**src/rtl/cycle_timer.sv**
```systemverilog
// Phase-duration sequencer: times each one-hot washing-machine phase for
// base_T x mode ticks and returns a single-cycle completion strobe.
`timescale 1ns/1ps
module cycle_timer #(
    parameter int CNT_W    = 16,
    parameter int PRESCALE = 4,
    parameter int SOAK_T   = 8,
    parameter int WASH_T   = 12,
    parameter int RINSE_T  = 6,
    parameter int SPIN_T   = 4
) (
    input  logic             clk,
    input  logic             rst_n,
    input  logic [1:0]       mode_sel,
    input  logic             mode_load,
    input  logic             soak,
    input  logic             wash,
    input  logic             rinse,
    input  logic             spin,
    input  logic             pause,
    output logic             soaked,
    output logic             washed,
    output logic             rinsed,
    output logic             spun,
    output logic             busy,
    output logic [CNT_W-1:0] remaining,
    output logic             phase_err
);

    localparam int PW = $clog2(PRESCALE);
    localparam logic [PW-1:0]    PRE_MAX  = PW'(PRESCALE - 1);
    localparam logic [PW-1:0]    PRE_ONE  = {{(PW-1){1'b0}}, 1'b1};
    localparam logic [CNT_W-1:0] CNT_ONE  = {{(CNT_W-1){1'b0}}, 1'b1};
    localparam logic [CNT_W-1:0] CNT_ZERO = {CNT_W{1'b0}};

    typedef enum logic [1:0] {
        ST_IDLE   = 2'd0,
        ST_RUN    = 2'd1,
        ST_PAUSED = 2'd2,
        ST_DONE   = 2'd3
    } state_t;

    state_t           state_r, state_s;
    logic [1:0]       mode_r;
    logic [PW-1:0]    presc_r, presc_s;
    logic [CNT_W-1:0] count_r, count_s;
    logic [3:0]       active_r, active_s;
    logic [3:0]       strobe_r, strobe_s;
    logic             busy_r, busy_s;
    logic [3:0]       phase_s;
    logic             one_hot_s;

    // Base duration of the requested phase, widened before scaling by mode.
    function automatic logic [CNT_W-1:0] duration(input logic [3:0] ph, input logic [1:0] m);
        logic [CNT_W-1:0] base;
        case (ph)
            4'b0001: base = CNT_W'(SOAK_T);
            4'b0010: base = CNT_W'(WASH_T);
            4'b0100: base = CNT_W'(RINSE_T);
            4'b1000: base = CNT_W'(SPIN_T);
            default: base = CNT_ZERO;
        endcase
        return base * CNT_W'(m);
    endfunction

    assign phase_s   = {spin, rinse, wash, soak};
    assign one_hot_s = (phase_s != 4'd0) && ((phase_s & (phase_s - 4'd1)) == 4'd0);
    assign phase_err = (phase_s != 4'd0) && !one_hot_s;

    // Mode register; a zero selection is ignored.
    always_ff @(posedge clk or negedge rst_n) begin
        if (!rst_n) begin
            mode_r <= 2'd1;
        end else if (mode_load && (mode_sel != 2'd0)) begin
            mode_r <= mode_sel;
        end else begin
            mode_r <= mode_r;
        end
    end

    // Next-state, counter and strobe logic.
    always_comb begin
        state_s  = state_r;
        presc_s  = presc_r;
        count_s  = count_r;
        active_s = active_r;
        strobe_s = 4'd0;
        if (!one_hot_s) begin
            // No phase or conflicting phases: abort quietly.
            state_s  = ST_IDLE;
            presc_s  = {PW{1'b0}};
            count_s  = CNT_ZERO;
            active_s = 4'd0;
        end else if (phase_s != active_r) begin
            // A phase change takes priority over any terminal tick.
            state_s  = ST_RUN;
            presc_s  = {PW{1'b0}};
            count_s  = duration(phase_s, mode_r);
            active_s = phase_s;
        end else begin
            case (state_r)
                ST_RUN, ST_PAUSED: begin
                    if (pause) begin
                        state_s = ST_PAUSED;
                    end else if (presc_r == PRE_MAX) begin
                        presc_s = {PW{1'b0}};
                        count_s = count_r - CNT_ONE;
                        if (count_r == CNT_ONE) begin
                            state_s  = ST_DONE;
                            strobe_s = active_r;
                        end else begin
                            state_s  = ST_RUN;
                        end
                    end else begin
                        state_s = ST_RUN;
                        presc_s = presc_r + PRE_ONE;
                    end
                end
                ST_DONE: state_s = ST_DONE;
                ST_IDLE: state_s = ST_IDLE;
                default: state_s = ST_IDLE;
            endcase
        end
        busy_s = (state_s == ST_RUN) || (state_s == ST_PAUSED);
    end

    // Timer state and registered outputs.
    always_ff @(posedge clk or negedge rst_n) begin
        if (!rst_n) begin
            state_r  <= ST_IDLE;
            presc_r  <= {PW{1'b0}};
            count_r  <= CNT_ZERO;
            active_r <= 4'd0;
            strobe_r <= 4'd0;
            busy_r   <= 1'b0;
        end else begin
            state_r  <= state_s;
            presc_r  <= presc_s;
            count_r  <= count_s;
            active_r <= active_s;
            strobe_r <= strobe_s;
            busy_r   <= busy_s;
        end
    end

    assign soaked    = strobe_r[0];
    assign washed    = strobe_r[1];
    assign rinsed    = strobe_r[2];
    assign spun      = strobe_r[3];
    assign busy      = busy_r;
    assign remaining = count_r;

endmodule

```
**config.mk**
```make
export PLATFORM = ihp-sg13g2
export DESIGN_NAME = cycle_timer
export DESIGN_NICKNAME = d
export VERILOG_FILES = /design/src/rtl/cycle_timer.sv
export SDC_FILE = /design/constraint.sdc
export NUM_CORES = 1
export LEC_CHECK = 0
export BUFFER_PORTS_ARGS = -buffer_cell sg13g2_buf_2
export CORE_MARGIN = 20
export CORE_UTILIZATION = 56
export CTS_CLUSTER_DIAMETER = 40
export DETAILED_ROUTE_END_ITERATION = 8
export GPL_TIMING_DRIVEN = 0
export PLACE_DENSITY_LB_ADDON = 0.15
export SLEW_MARGIN = 20
export SYNTH_ARGS = -nofsm -noshare
export SYNTH_HDL_FRONTEND = slang
export SYNTH_SLANG_ARGS = --single-unit
```
**constraint.sdc**
```tcl
create_clock -name clk -period 1.5 [get_ports clk]
set_input_delay 0.075 -clock clk [delete_from_list [all_inputs] [get_ports clk]]
set_output_delay 0.075 -clock clk [all_outputs]
set_load 0.01 [all_outputs]
```
# == Word-level counts from Yosys, hierarchy flattened ==
# Index checks and enable logic that the tools add are counted.
# totals
reg_bits,31
inputBits,10
out_inout_bits,22
elab_cells,67
# classes
addsub,3
mul,1
eq_ne,16
muxes,27
bitwise,1
n_reduce_logical,12
# op_table
operator,count
2-to-1 mux 16 bit,7
2-to-1 mux 4 bit,8
2-to-1 mux 2 bit,10
"== test 16 x 1 -> 1 bit, second input constant",1
multiplier 16 x 2 -> 16 bit,1
one-hot mux 4 bit (4 select lines),1
"subtractor 16 x 1 -> 16 bit, second input constant",1
"== test 2 bit, second input constant",4
"!= test 3 x 1 -> 1 bit, second input constant",2
one-hot mux 2 bit (3 select lines),1
bitwise AND 4 bit,1
"== test 2 x 1 -> 1 bit, second input constant",2
"== test 4 x 1 -> 1 bit, second input constant",1
"== test 4 x 2 -> 1 bit, second input constant",1
"== test 4 x 3 -> 1 bit, second input constant",1
"== test 4 bit, second input constant",1
logical NOT 4 bit,1
!= test 4 bit,1
nonzero test 4 bit,1
"subtractor 4 x 1 -> 4 bit, second input constant",1
logical AND 1 bit,3
"!= test 3 x 2 -> 1 bit, second input constant",1
AND reduction 3 bit,1
"adder 2 x 1 -> 2 bit, second input constant",1
7 further kinds,7

# == Logic depth before layout (Yosys ltp) ==
# Gate-level depths: netlist of the first run.
# depth
depth_word,9
ltp_mapped,8
ltp_nobuf,5

# == Worst setup path before layout of the first run ==
# Ideal clock, no wire load.
# synth_timing
path_type,register to register
start,reg count_r[4] (netlist: remaining[4])
end,reg strobe_r[0]
arrival_time_ns,1.029
required_time_ns,1.383
slack_ns,0.354
path_stages_with_launch,6
path_buffers,0
period_less_slack_ns,1.146
path_cell_list,dfrbpq_1 -> or4_1 -> nor4_2 -> nand3_1 -> nor3_2 -> and2_1
# synth_via
elab_chain_cells,7
# synth_lines
item,line,source
start: declaration,46,"logic [CNT_W-1:0] count_r, count_s;"
start signal: assignment,139,count_r <= count_s;
== test 16 x 1 -> 1 bit,108,if (count_r == CNT_ONE) begin
2-to-1 mux 4 bit,108,
2-to-1 mux 4 bit,105,end else if (presc_r == PRE_MAX) begin
2-to-1 mux 4 bit,103,if (pause) begin
2-to-1 mux 4 bit,101,case (state_r)
2-to-1 mux 4 bit,94,end else if (phase_s != active_r) begin
2-to-1 mux 4 bit,88,if (!one_hot_s) begin
via strobe_s[0],48,"logic [3:0] strobe_r, strobe_s;"
end signal: assignment,141,strobe_r <= strobe_s;
end: declaration,48,
# The timed path passes the listed nets, and every way through them passes these cells.
# A chain may end at the register's enable or synchronous reset.

# == Final worst setup path of the first run ==
# layout_timing
start,reg active_r[3]
end,reg count_r[9] (netlist: remaining[9])
# layout_via
elab_chain_cells,3
elab_cells_between_ends,7
cone_classes,4 x eq/ne; 2 x mux; 1 x reduce/logical
# layout_lines
item,line,source
start: declaration,47,"logic [3:0] active_r, active_s;"
start signal: assignment,140,active_r <= active_s;
!= test 4 bit *,94,
"!= test 3 x 1 -> 1 bit (no line), or another cell as far along",-,
AND reduction 3 bit (no line) / 2-to-1 mux 16 bit (equally long branches),-,
# Every way passes the cells marked *; elsewhere a longest branch is shown, timed or not.

==> results of run 1 <==
==> sequential cells by signal, summed over array words and instances, names as in the netlist <==
register   cells
state_r        2
remaining     16
strobe_r       4
busy           1
presc_r        2
active_r       4
mode_r         2
==> layout make-up <==
class / instances / area, um2 / share of cell area
sequential: 31 / 1519 / 0.4085
multi-input combinational: 144 / 1493 / 0.4017
timing repair buffer: 49 / 437.3 / 0.1176
clock buffer: 9 / 130.6 / 0.03514
buffer: 8 / 99.79 / 0.02684
inverter: 6 / 32.66 / 0.008785
clock inverter: 1 / 5.443 / 0.001464
==> worst min path at each step <==
stage	slack (ns)	endpoint	cells past startpoint	startpoint
CTS	0.009	mode_r[0]	2	mode_load
detailed placement	0.20	active_r[1]	2	soak
floorplan	0.15	mode_r[0]	1	mode_sel[0]
finish	0.05	mode_r[0]	3	mode_sel[1]
global route	0.03	mode_r[0]	3	mode_sel[1]
global placement	0.21	active_r[1]	2	soak
==> cell usage after synthesis, drive strengths merged (3+ instances only) <==
master | instances | share of area
dfrbpq | 31 | 0.48
nor2 | 23 | 0.053
a21oi | 16 | 0.046
nor3 | 12 | 0.037
o21ai | 10 | 0.029
xnor2 | 10 | 0.046
buf | 8 | 0.032
nor2b | 8 | 0.023
nand2b | 7 | 0.020
xor2 | 7 | 0.032
inv | 6 | 0.010
nand2 | 6 | 0.014
nand3b | 6 | 0.024
nor4 | 6 | 0.031
and2 | 5 | 0.014
nand3 | 5 | 0.014
or2 | 5 | 0.014
or4 | 4 | 0.018
or3 | 3 | 0.012
==> power by group through the flow <==
stage	clock network, uW	logic, uW	registers (uW)
4_1_cts	419	140	1150
3_3_place_gp	0	119	1160
2_1_floorplan	0	79.7	1160
6_report	412	142	1150
5_1_grt	451	155	1150
3_5_place_dp	0	135	1160
==> worst max-delay path, stage by stage, from the launching register on <==
cell,delay [ns]
dfrbpq_1,0.19
xor2_1,0.11
nor4_2,0.20
buf_2,0.13
o21ai_1,0.05
buf_4,0.08
buf_1,0.15
buf_2,0.13
buf_1,0.15
nor2_1,0.09
==> routing by layer <==
layer	vias to the layer above	routed length [um]
Metal2	666	3109
Metal1	799	-
Metal3	57	2529
Metal4	0	267
Metal5	-	0
==> through the flow <==
step                      std cells  hold slack [ns]
after floorplan                 189           0.1470
final                           248          0.04832
after CTS                       245         0.008504
after global placement          218           0.2139
after detailed placement        232           0.1958
after global routing            248          0.03394
==> kinds of logic after synthesis <==
family / Yosys count / share of synthesized area
simple gates: 95 / 0.2960
compound gates: 31 / 0.09461
flops: 31 / 0.4830
xor+xnor: 17 / 0.07848
buf+inv: 14 / 0.04212
mux: 1 / 0.005770
==> repair_timing <==
| item | in CTS | in global routing |
|---|---|---|
| endpoints found under the setup margin | 8 | 8 |
| setup buffers | 1 | 2 |
| hold buffers | 2 | 1 |
| resized for setup | 1 | 0 |
| pin swaps | 0 | 1 |
| hold endpoints to repair | 2 | 1 |
==> impl_results.md, run 1 <==
* Comb pwr share at 0.083
* DRC viols at 0
* Clk slew on worst S/H paths at 0.04 ns
* Power Dens Cells at 457.4 nW/um2
* Crit path to: remaining[9]
* Finished Core Util at 0.6958
* Sink Count at 31
* FF-to-FF Start: active_r[3]
* Max Root-Sink Buffers at 2
* DP HPWL at 4615 um
* Skew-Pair Late Insertion Delay at ~0.22 ns
* Worst R2R Setup Slack at 0.11 ns
* Critical path data arrival time at 1.49 ns
* Max Cap Violations at 0
* P_int at between 1000 and 1500 uW
* Max-fanout violation count at 0
* Grt total ovfl at 0
* Total iterations of the first detailed-routing run at 4
* Num ports at 32
* Worst path required time at 1.60 ns
* Syn nets at 199
* GR Layer Usage Metal4 at 0.002611
* Flop pwr share at 0.674
* Global-route total usage across every layer at 0.06682
* P_sw at 280.5 uW
* Post-layout net count at 259
* Final worst path period share at 0.9261
* Synth Cell Area at 3144 um2
* DP Worst Slack at -0.1484 ns
* Crit. End Element: flip-flop
* Setup ws final at 0.1108 ns
* Crit. Startpoint: active_r[3]
* Post-Route WL at 5906 um
* P&R area growth vs syn at 18.23%
* Max Transition Viols Final at 0
* Die W at 114.9 um
* Initial Util at 0.5885
* Final Cell Area at 3718 um2
* Metal3 usage at 0.1012
* Switching share of power at 0.1650
* Post-place instance area at 3509 um2
* Die area at around 13000 um2
* Sequential share of the synthesized area at 0.4830
* Crit Path Max Fanout at 8
* Vias in the first global route at 1521
* FF+latch count, synth at 31
* Reg2reg path depth at 9
* Die Y at 114.9 um
* Gr busiest metal: Metal2
* Metal2 Use GR at 0.1727
* CTS root buffer: buf_4
* Synth cell types at 31
* Routed vias/inst at 6.137
* Reg2reg end: remaining[9]
* Status: finished clean
* Fin crit period at 1.389 ns
* Commonest non-fill, non-tap cells in the layout: buf_2 (31), dfrbpq_1 (31), nor2_1 (23), buf_1 (20), a21oi_1 (16)
* Core region area at between 5000 and 6000 um2
* Hold crit path type: primary input to flip-flop
* Final setup violation count at 0
* Largest net degree at the start of global routing at 9
* N_taps at 0
* VDD IR max at 7.759 mV
* # rows at 19
* Worst Clk Skew at 0.006750 ns
* Layout cell share with drive strength beyond 1 at 0.1895
* Syn_area_per_cell at 16.64 um2
* TritonCTS Buffers at 9
* H-Tree Depth at 3
* Slew margin rel. at 0.8555
* Final ANT Viol Nets at 0
* Global-route wire length before repair at ~9300 um
* Initial drt markers at 82
* Total power at 1700 uW
* Vias after detailed routing at approximately 1500
* TNS Setup at 0 ns
* Leak pwr at 0.1196 uW
* Routed len/inst at 23.81 um
* Clk network pwr share at 0.242
* Slew @ Worst Pin at between 0.3 and 0.4 ns
* Final hold viol count at 0
* Synth Warn # at 1
* Initial antenna violation count at 0
* Fillers at 268
* Fmax at 719.9 MHz
* CTS tree: built
* GP Congestion at approximately 0.5
* Crit start category: flip-flop
* Synth Flop Type: dfrbpq_1
* Crit Path Category: flip-flop to flip-flop
* I/O Buffers at 29
* ANT cells at 0
* Gate Count Post-Synth at approximately 190
Note: power is estimated with default switching activity, not from simulation.
==> run 2: changes to the inputs <==
- BUFFER_PORTS_ARGS: -buffer_cell sg13g2_buf_2 -> unset
- CORE_UTILIZATION: 56 -> 60
- DONT_BUFFER_PORTS: unset -> 1
- clock period: 1.5 -> 1.8 ns (I/O delays scaled with it)
==> run 2 against run 1 <==
  * Maximum frequency decreased by 4.4%
  * Wire length decreased by 4.4%
  * Critical path depth decreased by 1
  * Design area decreased by 6.8%
  * Critical endpoint is now strobe_r[0]
  * Largest power group unchanged
==> impl_results.md, run 2 (synthesis gave the netlist of run 1 again) <==
* Status: finished clean
* RSZ-0062 raised after global routing: false
* CTS root buffer: buf_4
* Grt total ovfl at 0
* Global-route wire length before repair at 8704 um
* Post-Route WL at 5647 um
* Crit Path Category: flip-flop to flip-flop
* Worst Clk Skew at 0.006780 ns
* Layout cell share with drive strength beyond 1 at 0.07798
* Worst R2R Setup Slack at 0.35 ns
* P_int at between 1000 and 1500 uW
* Final setup violation count at 0
* Crit Path Max Fanout at 8
* Vias in the first global route at 1365
* Fillers at between 200 and 250
* Initial Util at 0.6419
* DP Worst Slack at 0.2124 ns
* Flip-flop count of the largest register after layout at 16
* Die Y at 112.4 um
* Comb pwr share at 0.077
* Setup ws final at 0.3467 ns
* Skew-Pair Late Insertion Delay at about 0.22 ns
* N_taps at 0
* TNS Setup at 0 ns
* Initial drt markers at 58
* CTS tree: built
* Crit. Startpoint: active_r[3]
* ANT cells at 0
* H-Tree Depth at 3
* Flop pwr share at 0.679
* Routed len/inst at 25.90 um
* DRC viols at 0
* Max Cap Violations at 0
* Max-fanout violation count at 0
* Crit path to: strobe_r[0]
* Worst path required time at 1.90 ns
* Final worst path period share at 0.8074
* Fmax at 688.1 MHz
* Fin crit period at approximately 1.5 ns
* Final ANT Viol Nets at 0
* Hold crit path type: primary input to flip-flop
* Slew @ Worst Pin at ~0.37 ns
* Reg2reg end: strobe_r[0]
* P_sw at 229.5 uW
* Core region area at 4899 um2
* GP Congestion at roughly 0.5
* Routed vias/inst at between 6 and 7
* Crit start category: flip-flop
* Num ports at 32
* Clk network pwr share at 0.244
* Crit. End Element: flip-flop
* VDD IR max at 1.901 mV
* Total iterations of the first detailed-routing run at 4
* Die area at 12630 um2
* Leak pwr at between 0.1 and 0.15 uW
* Initial antenna violation count at 0
* DP HPWL at ~4000 um
* FF-to-FF Start: active_r[3]
* Reg2reg path depth at 8
* # rows at 18
* I/O Buffers at 0
* Max Root-Sink Buffers at 2
* Most common cell after layout, fill and taps aside: dfrbpq_1
* Sink Count at 31
* Slew margin rel. at 0.8528
* Switching share of power at 0.1628
* Largest net degree at the start of global routing at 32
* Post-layout net count at roughly 230
* P&R area growth vs syn at 10.16%
* Commonest non-fill, non-tap cells in the layout: dfrbpq_1 (31), nor2_1 (23), buf_1 (18), a21oi_1 (16), nor3_1 (11)
* Max Transition Viols Final at 0
* Final hold viol count at 0
* Power Dens Cells at around 400 nW/um2
* Die W at approximately 110 um
* Global-route total usage across every layer at 0.06537
* Clk slew on worst S/H paths at 0.04 ns
* TritonCTS Buffers at 9
* Vias after detailed routing at 1389
* Critical path data arrival time at between 1.5 and 2 ns
==> run 2: cell count changes in the layout (fill, tap and decap cells not counted), sizes merged <==
cell / change
dlygate4sd3: +2
buf: -32
==> run 2: what timing repair did <==
item | CTS | global route
hold buffers | 5 | 0
hold endpoints to repair | 33 | 0
setup buffers | 0 | 0
gates resized for setup | 0 | 0
==> run 2: metal layers <==
layer / wire length [um] / global-route usage / up-vias
Metal3: 2497 / 0.09752 / 47
Metal4: 207 / 0.0003890 / 0
Metal5: 0 / 0 / -
Metal2: 2942 / 0.1739 / 602
Metal1: - / - / 740
==> run 2: final cells by class <==
type,instances,area [um2],area share
inverters,6,32.66,0.009429
flip-flops and latches,31,1519,0.4384
plain buffers,8,99.79,0.02881
multi-input cells,144,1493,0.4311
clock buffers,9,130.6,0.03772
clock inverters,1,5.443,0.001572
repair buffers,19,183.3,0.05291
==> run 2: how the worst min path moves through the flow <==
| stage | start | endpoint | slack (ns) | depth (start not counted) |
|---|---|---|---|---|
| 6_report | rinse | active_r[0] | 0.02 | 2 |
| 2_1_floorplan | mode_sel[0] | mode_r[0] | 0.16 | 1 |
| 4_1_cts | rinse | active_r[0] | 0.007 | 2 |
| 3_5_place_dp | mode_sel[0] | mode_r[0] | 0.16 | 1 |
| 5_1_grt | rinse | active_r[0] | 0.009 | 2 |
| 3_3_place_gp | mode_sel[0] | mode_r[0] | 0.17 | 1 |
==> run 2: critical path, stage by stage (launching register included) <==
cell and delay, ns:
dfrbpq_1 0.19, xor2_1 0.10, nor4_2 0.20, buf_1 0.21
o21ai_1 0.08, buf_4 0.09, buf_1 0.15, nor3_2 0.18
and2_1 0.13
==> run 2: power groups by stage <==
| stage | Sequential, uW | Combinational [uW] | Clock (uW) |
|---|---|---|---|
| 3_5_place_dp | 969 | 85.5 | 0 |
| 4_1_cts | 959 | 104 | 352 |
| 6_report | 958 | 108 | 344 |
| 3_3_place_gp | 970 | 75.9 | 0 |
| 2_1_floorplan | 967 | 66.5 | 0 |
| 5_1_grt | 959 | 118 | 379 |
==> run 2: through the flow <==
| step | std cells | instance area [um2] | hold slack, ns | power, uW | utilization |
|---|---|---|---|---|---|
| 2_1_floorplan | 189 | 3144 | 0.1620 | 1033 | - |
| 3_3_place_gp | 189 | 3144 | 0.1652 | 1046 | 0.6419 |
| 3_5_place_dp | 198 | 3210 | 0.1645 | 1054 | 0.6552 |
| 4_1_cts | 213 | 3427 | 0.007159 | 1414 | 0.6996 |
| 5_1_grt | 218 | 3464 | 0.008887 | 1455 | 0.7070 |
| 6_report | 218 | 3464 | 0.01670 | 1410 | 0.7070 |
==> run 3: changes to the inputs <==
- clock period: 1.8 -> 1.4 ns (I/O delays scaled with it)
==> run 3 against run 2 <==
  * Core utilization increased by 2.3 points
  * Largest power group unchanged
  * Flip-flop and latch count unchanged
  * Critical endpoint unchanged
  * Combinational power increased by 41%
  * Power increased by 30%
  * Global-route usage about the same
==> impl_results.md, run 3 (synthesis gave the netlist of run 1 again) <==
* Worst Clk Skew at around 0.0066 ns
* Leak pwr at slightly above 0.1 uW
* Max Cap Violations at 0
* Total iterations of the first detailed-routing run at 4
* Hold crit path type: primary input to flip-flop
* Fmax at 766.5 MHz
* P&R area growth vs syn at 13.68%
* Critical path data arrival time at 1.40 ns
* Total power at 1826 uW
* Worst path required time at roughly 1.5 ns
* Finished Core Util at 0.7296
* Die W at 112.4 um
* CP Buf/Inv Count at 3
* Layout cell share with drive strength beyond 1 at 0.08297
* Fillers at 223
* Most common cell after layout, fill and taps aside: dfrbpq_1
* Final hold viol count at 0
* Routed vias/inst at 6.218
* Largest net degree at the start of global routing at 32
* Critical path depth at 8
* Routed len/inst at 25.48 um
* Crit. End Element: flip-flop
* Status: finished clean
* CTS root buffer: buf_4
* Global-route total usage across every layer at 0.06545
* DP HPWL at 4048 um
* Power Dens Cells at 510.9 nW/um2
* VDD IR max at ~2.5 mV
* Final ANT Viol Nets at 0
* Delay-heaviest family, CP: simple AND/OR/NAND/NOR gates
* Clk slew on worst S/H paths at approximately 0.040 ns
* Post-Route WL at between 5000 and 6000 um
* Global-route wire length before repair at slightly below 9000 um
* Hold depth at 3
* Crit start category: flip-flop
* # rows at 18
* Initial drt markers at 95
* Slew margin rel. at 0.8529
* Post-layout net count at 240
* TNS Setup at 0 ns
* Vias in the first global route at 1374
* Skew-Pair Late Insertion Delay at 0.22 ns
* CTS tree: built
* Sink Count at 31
* Core region area at 4899 um2
* I/O Buffers at 0
* Initial antenna violation count at 0
* Grt total ovfl at 0
* H-Tree Depth at 3
* Fin crit period at ~1.3 ns
* Metal2 WL at 3076 um
* Num ports at 32
* Max-fanout violation count at 0
* Critical path's slowest cell: nor4_2
* Crit-path max cell delay at 0.20 ns
* Max Root-Sink Buffers at 2
* Crit Path Category: flip-flop to flip-flop
* ANT cells at 0
* Area of the multi-input gates at about 1500 um2
* Die area at 12630 um2
* Slew @ Worst Pin at 0.3689 ns
* N_taps at 0
* Flip-flop count of the largest register after layout at 16
* Metal3 wire len at 2563 um
* Die Y at 112.4 um
* Register area at roughly 1500 um2
* Max Transition Viols Final at 0
* Metal4 Routed Length at approximately 200 um
* Final worst path period share at 0.9318
* Crit Path Max Fanout at 8
* Commonest non-fill, non-tap cells in the layout: dfrbpq_1 (31), buf_1 (24), nor2_1 (23), a21oi_1 (16), nor3_1 (11)
* Vias after detailed routing at 1424
* Final setup violation count at 0
* GP Congestion at 0.4998
* Reg2reg path depth at 8
* Worst-path cell chain: xor2_1 -> nor4_2 -> buf_2 -> o21ai_1 -> buf_4 -> buf_1 -> nor3_2 -> and2_1
* DRC viols at 0
* Initial Util at 0.6419
* TritonCTS Buffers at 9
-- run 3: changes by cell type in the layout (fill, tap and decap cells not counted), sizes merged --
| cell | delta |
|---|---|
| buf | +8 |
| dlygate4sd3 | +3 |
-- run 3: layout make-up --
type | instances | area share
Multi-Input combinational cell | 144 | 0.4178
Sequential cell | 31 | 0.4249
Buffer | 8 | 0.02792
Clock inverter | 1 | 0.001523
Inverter | 6 | 0.009137
Timing Repair Buffer | 30 | 0.08223
Clock buffer | 9 | 0.03655
-- run 3: worst register-to-register path, delay by kind of cell, from the launching register on --
family | cells | stage delay (ns)
flip-flops | 1 | 0.19
XOR/XNOR | 1 | 0.10
AND/OR/NAND/NOR | 3 | 0.48
buffers and inverters | 3 | 0.35
AO/OA/AOI/OAI | 1 | 0.05
-- run 3: metal layers --
metal,share of wire,track usage
Metal2,0.53,0.1735
Metal4,0.034,0.0003890
Metal5,0,0
Metal3,0.44,0.09810
-- run 3: power breakdown --
| part | switching [uW] | total (uW) | internal, uW |
|---|---|---|---|
| combinational | 80.0 | 152 | 72.1 |
| sequential | 13.7 | 1230 | 1220 |
| clock | 206 | 443 | 237 |
-- run 3: repair_timing --
item / in CTS / in global routing
setup endpoints to repair: 4 / 12
pin swaps: 0 / 4
setup buffers: 1 / 7
hold buffers: 6 / 2
hold endpoints to repair: 34 / 2
cloned: 0 / 0
resized for setup: 1 / 1
-- run 3: path summary, 6_finish.rpt --
check | startpoint | end | slack [ns]
max | active_r[3] | strobe_r[0] | 0.1
min | pause | presc_r[1] | 0.02
max reg2reg | active_r[3] | strobe_r[0] | 0.1
min reg2reg | active_r[1] | strobe_r[1] | 0.29
max in group asynchronous | rst_n | state_r[0] | 0.39
min in group asynchronous | rst_n | strobe_r[0] | 0.48
-- run 3: through the flow --
stage	hold slack, ns	setup slack, ns	area [um2]	std cells
final	0.01852	0.09545	3574	229
after global routing	0.02877	-0.005888	3574	229
after CTS	0.002943	0.03258	3453	215
after detailed placement	0.1445	-0.1676	3210	198
after global placement	0.1452	0.09126	3144	189
after floorplan	0.1420	0.2545	3144	189
